===== src/rtl/mul_pkg.sv =====
// Shared types and helpers for the sequential multiplier controller.
package mul_pkg;

  localparam int unsigned XLEN = 32;
  // Wide enough for LAT_CYCLES-1 with LAT_CYCLES up to 15.
  localparam int unsigned CNT_W = 4;

  typedef enum logic [1:0] {
    MUL    = 2'b00,
    MULH   = 2'b01,
    MULHSU = 2'b10,
    MULHU  = 2'b11
  } mul_op_e;

  typedef enum logic [1:0] {
    IDLE,
    COMPUTE,
    DONE
  } mul_state_e;

  // Magnitude of an operand under its signedness; 0x80000000 maps to itself.
  function automatic logic [XLEN-1:0] mag(input logic [XLEN-1:0] v, input logic is_signed);
    return (is_signed && v[XLEN-1]) ? (~v + XLEN'(1)) : v;
  endfunction

endpackage


===== src/rtl/mul_sign_fix.sv =====
// Applies two's-complement sign correction to the unsigned product and selects a word.
module mul_sign_fix
  import mul_pkg::*;
(
  input  logic [63:0]     z_i,
  input  logic            neg_i,
  input  logic            hi_i,
  output logic [XLEN-1:0] data_o
);

  logic [63:0] w_prod;

  // Negate modulo 2^64 when the operand signs differ, then pick the half.
  always_comb begin
    w_prod = neg_i ? (~z_i + 64'd1) : z_i;
    data_o = hi_i ? w_prod[63:32] : w_prod[31:0];
  end

endmodule


===== src/rtl/mul_seq_ctrl.sv =====
// Sequencer sharing an external 32x32 multiplier for MUL/MULH/MULHSU/MULHU.
module mul_seq_ctrl #(
  parameter int unsigned XLEN       = 32,
  parameter int unsigned LAT_CYCLES = 2
) (
  input  logic            clk_i,
  input  logic            rst_i,
  input  logic            req_valid_i,
  output logic            req_ready_o,
  input  logic [1:0]      req_op_i,
  input  logic [XLEN-1:0] req_rs1_i,
  input  logic [XLEN-1:0] req_rs2_i,
  output logic            rsp_valid_o,
  input  logic            rsp_ready_i,
  output logic [XLEN-1:0] rsp_data_o,
  output logic            busy_o,
  output logic [XLEN-1:0] mul_x_o,
  output logic [XLEN-1:0] mul_y_o,
  input  logic [64:0]     mul_z_i
);

  import mul_pkg::*;

  mul_state_e         r_state, w_state_next;
  logic [CNT_W-1:0]   r_cnt, w_cnt_next;
  logic [XLEN-1:0]    r_x, w_x_next;
  logic [XLEN-1:0]    r_y, w_y_next;
  logic               r_neg, w_neg_next;
  logic               r_hi, w_hi_next;
  logic               r_rsp_valid, w_rsp_valid_next;
  logic [XLEN-1:0]    r_rsp_data, w_rsp_data_next;

  mul_op_e            w_op;
  logic               w_a_signed;
  logic               w_b_signed;
  logic [XLEN-1:0]    w_fix_data;
  // Product bit 64 is never meaningful for a 32x32 multiply.
  logic               w_unused_z64;

  assign w_unused_z64 = mul_z_i[64];
  assign w_op         = mul_op_e'(req_op_i);
  assign w_a_signed   = (w_op == MULH) || (w_op == MULHSU);
  assign w_b_signed   = (w_op == MULH);

  mul_sign_fix u_sign_fix (
    .z_i    (mul_z_i[63:0]),
    .neg_i  (r_neg),
    .hi_i   (r_hi),
    .data_o (w_fix_data)
  );

  // Next-state and datapath updates for the IDLE -> COMPUTE -> DONE sequence.
  always_comb begin
    w_state_next     = r_state;
    w_cnt_next       = r_cnt;
    w_x_next         = r_x;
    w_y_next         = r_y;
    w_neg_next       = r_neg;
    w_hi_next        = r_hi;
    w_rsp_valid_next = r_rsp_valid;
    w_rsp_data_next  = r_rsp_data;
    case (r_state)
      IDLE: begin
        if (req_valid_i) begin
          w_x_next     = mag(req_rs1_i, w_a_signed);
          w_y_next     = mag(req_rs2_i, w_b_signed);
          w_neg_next   = (w_a_signed & req_rs1_i[XLEN-1]) ^ (w_b_signed & req_rs2_i[XLEN-1]);
          w_hi_next    = (w_op != MUL);
          w_cnt_next   = CNT_W'(LAT_CYCLES - 1);
          w_state_next = COMPUTE;
        end
      end
      COMPUTE: begin
        if (r_cnt == '0) begin
          w_rsp_data_next  = w_fix_data;
          w_rsp_valid_next = 1'b1;
          w_state_next     = DONE;
        end else begin
          w_cnt_next = r_cnt - CNT_W'(1);
        end
      end
      DONE: begin
        if (rsp_ready_i) begin
          w_rsp_valid_next = 1'b0;
          w_state_next     = IDLE;
        end
      end
      default: w_state_next = IDLE;
    endcase
  end

  // State and datapath registers with synchronous reset.
  always_ff @(posedge clk_i) begin
    if (rst_i) begin
      r_state     <= IDLE;
      r_cnt       <= '0;
      r_x         <= '0;
      r_y         <= '0;
      r_neg       <= 1'b0;
      r_hi        <= 1'b0;
      r_rsp_valid <= 1'b0;
      r_rsp_data  <= '0;
    end else begin
      r_state     <= w_state_next;
      r_cnt       <= w_cnt_next;
      r_x         <= w_x_next;
      r_y         <= w_y_next;
      r_neg       <= w_neg_next;
      r_hi        <= w_hi_next;
      r_rsp_valid <= w_rsp_valid_next;
      r_rsp_data  <= w_rsp_data_next;
    end
  end

  assign req_ready_o = (r_state == IDLE);
  assign busy_o      = (r_state == COMPUTE) || (r_state == DONE);
  assign rsp_valid_o = r_rsp_valid;
  assign rsp_data_o  = r_rsp_data;
  assign mul_x_o     = r_x;
  assign mul_y_o     = r_y;

endmodule


===== config.mk =====
export PLATFORM = ihp-sg13g2
export DESIGN_NAME = mul_seq_ctrl
export DESIGN_NICKNAME = d
export VERILOG_FILES = /design/src/rtl/mul_pkg.sv /design/src/rtl/mul_sign_fix.sv /design/src/rtl/mul_seq_ctrl.sv
export SDC_FILE = /design/constraint.sdc
export NUM_CORES = 1
export LEC_CHECK = 0
export ABC_AREA = 1
export BUFFER_PORTS_ARGS = -buffer_cell sg13g2_buf_2
export CELL_PAD_IN_SITES_DETAIL_PLACEMENT = 0
export CELL_PAD_IN_SITES_GLOBAL_PLACEMENT = 1
export CORE_UTILIZATION = 41
export CTS_BUF_LIST = sg13g2_buf_4 sg13g2_buf_8
export DETAILED_ROUTE_END_ITERATION = 10
export GPL_TIMING_DRIVEN = 0
export PLACE_DENSITY_LB_ADDON = 0.1
export SLEW_MARGIN = 20
export SYNTH_ARGS = -nofsm -noshare
export SYNTH_HDL_FRONTEND = slang
export SYNTH_SLANG_ARGS = --single-unit

===== constraint.sdc =====
create_clock -name clk_i -period 2.55 [get_ports clk_i]
set_input_delay 0.255 -clock clk_i [delete_from_list [all_inputs] [get_ports clk_i]]
set_output_delay 0.255 -clock clk_i [all_outputs]
set_load 0.01 [all_outputs]

After elaboration in Yosys (flattened, before gate mapping)
Index checks and enable logic that the tools add are counted.

word-level totals
  memories kept = 0
  bits in latches = 0
  output and inout port bits = 99
  register bits after elaboration = 105
  bits in read-only memories = 0
  RAM bits = 0
  word-level logic and storage cells = 54

cells by class
  multipliers = 0
  add/sub/neg operators = 4
  muxes and demuxes = 14
  eq/ne operators = 8
  reductions and logical operators = 14
  shifts and indexed selects = 0
  div/mod/pow operators = 0
  bitwise operators = 6
  magnitude comparators = 0

operator list
  kind                                                                    number
  32-bit two-way mux                                                      3
  32-bit by 1-bit adder with 32-bit output (second input constant)        2
  64-bit by 1-bit adder with 64-bit output (second input constant)        1
  64-bit two-way mux                                                      1
  32-bit inverter                                                         2
  64-bit inverter                                                         1
  3-bit AND reduction                                                     3
  4-bit two-way mux                                                       2
  2-bit inequality test (second input constant)                           4
  4-bit one-hot mux with 2 select lines                                   1
  2-bit two-way mux                                                       3
  2-bit one-hot mux with 3 select lines                                   1
  2-bit nonzero test                                                      3
  2-bit by 1-bit equality test with 1-bit output (second input constant)  2
  2-bit equality test (second input constant)                             2
  4-bit logical NOT                                                       1
  2-bit AND reduction                                                     2
  4-bit by 1-bit subtractor with 4-bit output (second input constant)     1
  1-bit AND                                                               2
  1-bit logical AND                                                       2
  2-bit logical NOT                                                       1
  1-bit logical OR                                                        2
  1-bit two-way mux                                                       2
  1-bit one-hot mux with 2 select lines                                   1
  1-bit XOR                                                               1

Depth between registers and ports, before layout
Gate-level depths: netlist (run 1).

  depth in word-level cells = 4
  mapped depth = 19

Modules after synthesis
A second synthesis (run 1) with hierarchy kept.

unflattened totals
  cell total of the unflattened synthesis = 1030
  area, all modules = 13223.3 um^2

by module, submodules not included
  module        cells an instance  seq. area each (um^2)  instances  area an instance (um^2)
  mul_seq_ctrl  658                5143.8                 1          10015.5
  mul_sign_fix  372                0.0                    1          3207.8

Worst setup path before layout (run 1)
No wires, ideal clock.

  path kind = input -> register
  start = in mul_z_i[0]
  end = reg r_rsp_data[28] (netlist: rsp_data_o[28])
  path slack = 0.478 ns
  setup time = 0.124 ns
  data required time = 2.426 ns
  stages = 16
  arrival time = 1.948 ns
  path buffers = 1
  cell sequence = nor2_2 > nand4_1 > nor3_2 > nand4_1 > nor3_2 > nand3_1 > nor3_2 > nand3_1 > nand2_2 > nand3_1 > buf_4 > nor3_2 > nand2_1 > nand2_1 > nand3_1 > a21oi_1

between the ends
  longest elaborated chain between the ends = 4

ends and longest elaborated chain
  what                                      line                 RTL
  start: declaration                        mul_seq_ctrl.sv:19   input logic [64:0] mul_z_i
  64-bit inverter                           mul_sign_fix.sv:15   w_prod = neg_i ? (~z_i + 64'd1) : z_i;
  64-bit by 1-bit adder with 64-bit output  mul_sign_fix.sv:15
  64-bit two-way mux                        mul_sign_fix.sv:15
  32-bit two-way mux                        mul_sign_fix.sv:16   data_o = hi_i ? w_prod[63:32] : w_prod[31:0];
  end signal: assignment                    mul_seq_ctrl.sv:111  r_rsp_data <= w_rsp_data_next;
  end: declaration                          mul_seq_ctrl.sv:31   logic [XLEN-1:0] r_rsp_data, w_rsp_data_next;

No other way between the ends.
A chain may end at the register's enable or synchronous reset.

Worst setup path after layout (run 1)
  start = in mul_z_i[1]
  end = reg r_rsp_data[25] (netlist: rsp_data_o[25])

Same word-level chain as after synthesis.

==> results of run 1 <==
sequential cells by signal, indices dropped and copies added, names as in the netlist:
register / cells
mul_x_o: 32
mul_y_o: 32
rsp_data_o: 32
r_cnt: 4
r_state: 2
r_hi: 1
r_neg: 1
rsp_valid_o: 1
what timing repair did:
item | in CTS | in global routing
resized for setup | 0 | 5
setup buffers | 2 | 22
endpoints found under the setup margin | 7 | 13
pin swaps | 2 | 15
area by class of cell:
| cell class | count | area, µm² |
|---|---|---|
| Fill cell | 2010 | 14700 |
| Multi-Input combinational cell | 743 | 6990 |
| Sequential cell | 105 | 5140 |
| Timing Repair Buffer | 308 | 2690 |
| Tie cell | 105 | 762 |
| Inverter | 114 | 622 |
| Buffer | 56 | 421 |
| Clock buffer | 17 | 401 |
| Clock inverter | 7 | 38.1 |
worst max-delay path by stage:
| stage | from | to | slack (ns) | cells after the start |
|---|---|---|---|---|
| finish | mul_z_i[1] | rsp_data_o[25] | 0.14 | 18 |
| global route | req_rs1_i[0] | mul_x_o[29] | -0.05 | 17 |
| CTS | mul_z_i[0] | rsp_data_o[20] | 0.03 | 16 |
| global placement | mul_z_i[0] | rsp_data_o[20] | -0.26 | 16 |
| floorplan | mul_z_i[0] | rsp_data_o[28] | 0.48 | 16 |
| detailed placement | mul_z_i[0] | rsp_data_o[31] | -0.35 | 17 |
per-layer routing:
| metal | GRT usage [%] | wire length (µm) |
|---|---|---|
| Metal2 | 28.2 | 20700 |
| Metal3 | 17.8 | 17400 |
| Metal4 | 0.482 | 1700 |
| Metal5 | 0 | 31 |
cell usage in the layout, fill, tap and decap left out:
master,instances
sg13g2_xnor2_1,49
sg13g2_nand3b_1,8
sg13g2_inv_2,1
sg13g2_a21oi_1,174
sg13g2_nand2b_1,16
sg13g2_nor4_1,9
sg13g2_nor3_2,13
sg13g2_buf_1,129
sg13g2_nor2_1,71
sg13g2_a21o_1,4
sg13g2_nand3_1,66
sg13g2_nand2_1,107
sg13g2_tiehi,105
sg13g2_nand4_1,20
sg13g2_nor2b_1,9
sg13g2_xor2_1,16
sg13g2_inv_1,120
sg13g2_buf_8,19
sg13g2_o21ai_1,152
sg13g2_nor2_2,2
sg13g2_buf_4,2
sg13g2_and2_1,1
sg13g2_a221oi_1,1
sg13g2_dfrbpq_1,105
sg13g2_nand2_2,5
sg13g2_buf_2,231
sg13g2_nor3_1,18
sg13g2_nor2b_2,2
report_power, final:
group	internal [µW]	switching (µW)
combinational	362	578
clock	495	433
sequential	2440	56.3
Yosys cell counts:
cell	number	area share, %
sg13g2_dfrbpq_1	105	39
sg13g2_nand3b_1	8	0.77
sg13g2_xor2_1	16	1.8
sg13g2_inv_1	114	4.7
sg13g2_tiehi	1	0.055
sg13g2_nand4_1	20	1.7
sg13g2_nor4_1	9	0.74
sg13g2_nand2_1	107	5.9
sg13g2_nand2b_1	16	1.1
sg13g2_xnor2_1	49	5.4
sg13g2_nor2_2	2	0.17
sg13g2_a21o_1	4	0.39
sg13g2_nand2_2	5	0.41
sg13g2_nor2b_1	9	0.62
sg13g2_o21ai_1	152	10
sg13g2_nor2b_2	2	0.19
sg13g2_nor3_2	12	1.5
sg13g2_nor2_1	71	3.9
sg13g2_nor3_1	19	1.3
sg13g2_nand3_1	66	4.5
sg13g2_and2_1	1	0.069
sg13g2_a221oi_1	1	0.11
sg13g2_a21oi_1	174	12
sg13g2_buf_1	54	3.0
sg13g2_buf_4	2	0.22
cell families (layout without fill, tap and decap cells):
logic type	Yosys count	count (layout)	share of synthesized area (%)
AND/OR/NAND/NOR	347	347	22.9
buffers and inverters	170	502	7.91
other	1	105	0.0551
XOR/XNOR	65	65	7.16
flip-flops	105	105	39.0
AO/OA/AOI/OAI	331	331	22.9
worst min-delay path, stage by stage:
cell and delay [ns]:
sg13g2_buf_2 0.06, sg13g2_xnor2_1 0.08, sg13g2_a21oi_1 0.05
per-stage QoR:
| stage | cell area, µm² | setup slack (ns) | hold slack, ns | total power [µW] |
|---|---|---|---|---|
| finish | 17100 | 0.139 | 0.241 | 4360 |
| global placement | 16000 | -0.259 | 0.269 | 3400 |
| global route | 17100 | -0.0519 | 0.221 | 4570 |
| CTS | 16900 | 0.0255 | 0.218 | 4390 |
| floorplan | 13900 | 0.478 | 0.255 | 3000 |
| detailed placement | 16400 | -0.347 | 0.277 | 3450 |
==> flow_summary.yaml, run 1 <==
yosys:
  syn-cell-area_um2: 13200
  synth_seq_cells: 105
  netlist_instances: 1019
  synth_seq_area_share_pct: 39.0
  yosysUniqueCellTypes: 25
  avgSynthCellArea_um2: 12.9
  synthesis.yosys.warnings: 1
clock_network:
  ctsHtreeMaxLevel: 4
  clk_path_buf_depth: 2
  cts-hold-fix-buffers: 0
  number_of_buffers_created_by_cts: 17
  cts_tree: "built"
  sink_count_of_the_clock_tree: 105
  cts.clk_slew.worst_paths_ns: 0.03
  cts_root_buffer: "sg13g2_buf_8"
  clock_latency_on_the_worst_skew_pair_ns: 0.24
global_route:
  grt_first_pass_wirelength_um: 58200
  globalRoute.totalOverflow: 0
  grt_max_degree: 17
  initial_antenna_violation_count: 0
  grtUsageTotal_pct: 11.4
  grt_pass1_vias: 8267
floorplan:
  initial_core_util_pct: 41.5
  floorplan.die_area_um2: 45900
  io-pin-count: 234
  tap_cells: 0
  die_height_um: 214
  core_area_um2: 31700
  rows: 47
  die-width_um: 214
critical_path:
  timing.critical_path.arrival_ns: 2.52
  ff_to_ff_end: "rsp_data_o[19]"
  timing.rr.start: "r_neg"
  critical_path.startpoint_type: "input port"
  cp_num_buf_inv: 4
  worstPathCellList: "buf_8 -> nor2_2 -> nand4_1 -> nor3_2 -> buf_1 -> nand3_1 -> nor3_2 -> nand3_1 -> nor3_2 -> nand3_1 -> nor3_1 -> nand3_1 -> nand2_1 -> buf_4 -> buf_2 -> a21oi_1 -> nand3b_1 -> a21oi_1"
  most_frequent_cell_on_the_critical_path: "sg13g2_nand3_1"
  crit_path_required_time_ns: 2.65
  critical_path_peak_fanout: 8
  worst-r2r-cell-count: 10
  critPathKind: "in2reg"
  crit_family: "simple AND/OR/NAND/NOR gates"
  critical_path.max_stage_delay_ns: 0.18
  slowest_stage: "sg13g2_nor3_2"
  critical_path_end_type: "flop"
  reg2reg_slack_ns: 0.42
sta:
  slew_headroom_pct: 86.1
  fin_setup_tns_ns: 0
  timing.final.max_slew_violations: 0
  timing.final.hold_violations: 0
  skew_ns: 0.00496
  setup_viol_count_final: 0
  worst-slew-pin-transition_ns: 0.348
  period_minus_slack_ns: 2.41
  fmax_mhz: 415
  finalCritPeriodShare_pct: 94.5
  number_of_max_fanout_violations_in_the_final_report: 1
cells_and_area:
  layout.core_utilization_pct: 53.8
  antenna-diode-count: 0
  layout-drive-gt1-share_pct: 18.9
  fin_nets: 1585
  area_growth_syn_to_layout_pct: 29.5
  post_layout_nonfiller_instances: 1455
placement:
  placed_cells_incl_taps: 1407
  finalWeightedCongestion: 0.555
  place.detailed.hpwl_um: 33200
  io_buffers: 231
pwr:
  p_per_area_nw_per_um2: 256
  ir_worst_vdd_mv: 6.06
  static-leakage-power_uw: 0.964
run_status:
  status: "complete, but fails checks"
  failed_checks: "fanout limit"
detailed_routing:
  drt_pre_antenna_iters: 4
  route.antenna.remaining_nets: 0
  vias_per_cell: 5.74
  routed-via-count: 8345
  wl_per_cell_um: 27.3
  post-route-drc-count: 0
  aggregate_routed_wire_length_um: 39800
  detail_route.iter0.violations: 438
min_path:
  min_delay_worst_endpoint: "mul_x_o[14]"
  timing.hold.worst.class: "in2reg"
  timing.hold.worst.start: "req_rs1_i[14]"
  holdPathStages: 3
run:
  maxCapViolations: 0
(Power assumes the default switching activity.)
==> run 2, diff against run 1 <==
CORE_UTILIZATION = 37   (was 41)
clock period = 2 ns   (was 2.55 ns; I/O delays follow)
==> run 2 against run 1 <==
Net effect:
- the flow finishes with violations (fanout limit, setup timing)
- critical path depth rose by 9
- register-to-register slack got worse by 0.28 ns
- total power rose by 30%
- wire length rose by 6.4%
- via count rose by 4.0%
- die area rose by 9.0%
- final cell count rose by 7.5%
- sequential power rose by 27%
- setup slack got worse by 0.26 ns
- sequential cell count did not move
- critical path type unchanged
- highest routed layer is now Metal4
- count of clock-buffer cells in the layout did not move
==> flow_summary.yaml, run 2 (synthesized netlist as in run 1, its figures left out) <==
detailed_routing:
  vias_per_cell: 5.55
  wl_per_cell_um: 27.0
  detail_route.iter0.violations: 446
  wl_metal2_um: 22500
  sum_of_metal3_wire_segment_lengths_after_detailed_routing_um: 17900
  routed-via-count: 8677
  drt_pre_antenna_iters: 5
  post-route-drc-count: 0
  aggregate_routed_wire_length_um: 42300
  metal4RoutedLength_um: 1890
  route.antenna.remaining_nets: 0
  highest_layer: "Metal4"
critical_path:
  critical_path.max_stage_delay_ns: 0.12
  critical_path_peak_fanout: 3
  critical_path.startpoint_type: "input port"
  slowest_stage: "sg13g2_nor3_2"
  cp_num_buf_inv: 21
  most_frequent_cell_on_the_critical_path: "sg13g2_buf_1"
  timing.critical_path.arrival_ns: 2.23
  critical_path_end_type: "flop"
  critPathKind: "in2reg"
  crit_path_required_time_ns: 2.11
  crit_family: "buffers and inverters"
cells_and_area:
  layout_commonest_cell: "sg13g2_buf_2"
  mostFrequentLayoutCells: "252 x sg13g2_buf_2, 210 x sg13g2_buf_1, 160 x sg13g2_a21oi_1"
  fin_nets: 1694
  layout.core_utilization_pct: 52.5
  post_layout_nonfiller_instances: 1564
  postLayoutCellArea_um2: 18300
  antenna-diode-count: 0
  layout-drive-gt1-share_pct: 21.8
  area_growth_syn_to_layout_pct: 38.8
pwr:
  p_per_area_nw_per_um2: 310
  static-leakage-power_uw: 1.11
  ir_worst_vdd_mv: 8.66
sta:
  period_minus_slack_ns: 2.12
  number_of_max_fanout_violations_in_the_final_report: 1
  skew_ns: 0.00519
  timing.final.max_slew_violations: 0
  final_hold_slack_ns: 0.181
  unrepaired_setup_endpoints_after_global_routing: "yes"
  setup_viol_count_final: 6
  timing.final.hold_violations: 0
  fmax_mhz: 472
  worst-slew-pin-transition_ns: 0.315
  slew_headroom_pct: 87.4
  finalCritPeriodShare_pct: 106
  post_layout_worst_setup_margin_ns: -0.119
floorplan:
  io-pin-count: 234
  rows: 49
  initial_core_util_pct: 37.8
  core_area_um2: 34900
  die_height_um: 224
  tap_cells: 0
  floorplan.die_area_um2: 50000
  die-width_um: 224
placement:
  finalWeightedCongestion: 0.560
  io_buffers: 231
  place.detailed.hpwl_um: 33400
  post_dp_cell_area_um2: 16400
  placed_cells_incl_taps: 1407
min_path:
  timing.hold.worst.class: "in2reg"
global_route:
  grt_pass1_vias: 8485
  grt_max_degree: 17
  grt_first_pass_wirelength_um: 60400
  initial_antenna_violation_count: 0
  globalRoute.totalOverflow: 0
  grtUsageTotal_pct: 10.7
clock_network:
  number_of_buffers_created_by_cts: 17
  cts.clk_slew.worst_paths_ns: 0.03
  cts_tree: "built"
  clock_latency_on_the_worst_skew_pair_ns: 0.24
  clk_path_buf_depth: 2
  cts_root_buffer: "sg13g2_buf_8"
  sink_count_of_the_clock_tree: 105
  ctsHtreeMaxLevel: 4
run_status:
  failed_checks: "fanout limit, setup timing"
  status: "complete, but fails checks"
run:
  maxCapViolations: 0
run 2: final timing paths:
check | startpoint | to | slack (ns) | cells after the start
min | req_rs1_i[26] | mul_x_o[26] | 0.18 | 3
min reg2reg | r_cnt[3] | r_cnt[3] | 0.28 | 2
max | req_rs2_i[1] | mul_y_o[7] | -0.12 | 27
max reg2reg | r_neg | rsp_data_o[18] | 0.14 | 10
run 2: cell type report:
type                    count  area, µm²
plain buffers              56        430
fillers                  2139      16600
repair buffers            417       3740
clock buffers              17        401
inverters                 114        640
flip-flops and latches    105       5140
tie cells                 105        762
clock inverters             7       38.1
multi-input cells         743       7130
run 2: metrics by stage:
stage	TNS [ns]	power, µW	setup WS, ns
6_report	-0.265	5660	-0.119
5_1_grt	-2.95	5920	-0.232
4_1_cts	-0.676	5650	-0.0974
3_5_place_dp	-22.80	4400	-0.886
3_3_place_gp	-20.88	4340	-0.695
2_1_floorplan	-0.0168	3830	-0.0168
run 2: layer usage:
metal,vias to the layer above,track usage [%]
Metal5,-,0
Metal2,3917,27.1
Metal3,264,16.3
Metal1,4496,-
Metal4,0,0.592
run 2: report_power, final:
group	internal, µW	total (µW)	switching [µW]
combinational	522	1290	766
clock	632	1200	563
sequential	3110	3180	71.9
run 2: what timing repair did:
| action | in CTS | in global routing |
|---|---|---|
| hold buffers | 0 | 0 |
| cloned | 0 | 0 |
| endpoints found under the setup margin | 42 | 80 |
| setup buffers | 89 | 71 |
| pin swaps | 38 | 54 |
| gates resized for setup | 24 | 56 |
| hold endpoints to repair | 0 | 0 |
run 2: tightest hold or removal path: cells and delay by family:
| kind | cells | cell delay (ns) |
|---|---|---|
| compound gates | 1 | 0.05 |
| xor+xnor | 1 | 0.07 |
| buf+inv | 1 | 0.06 |
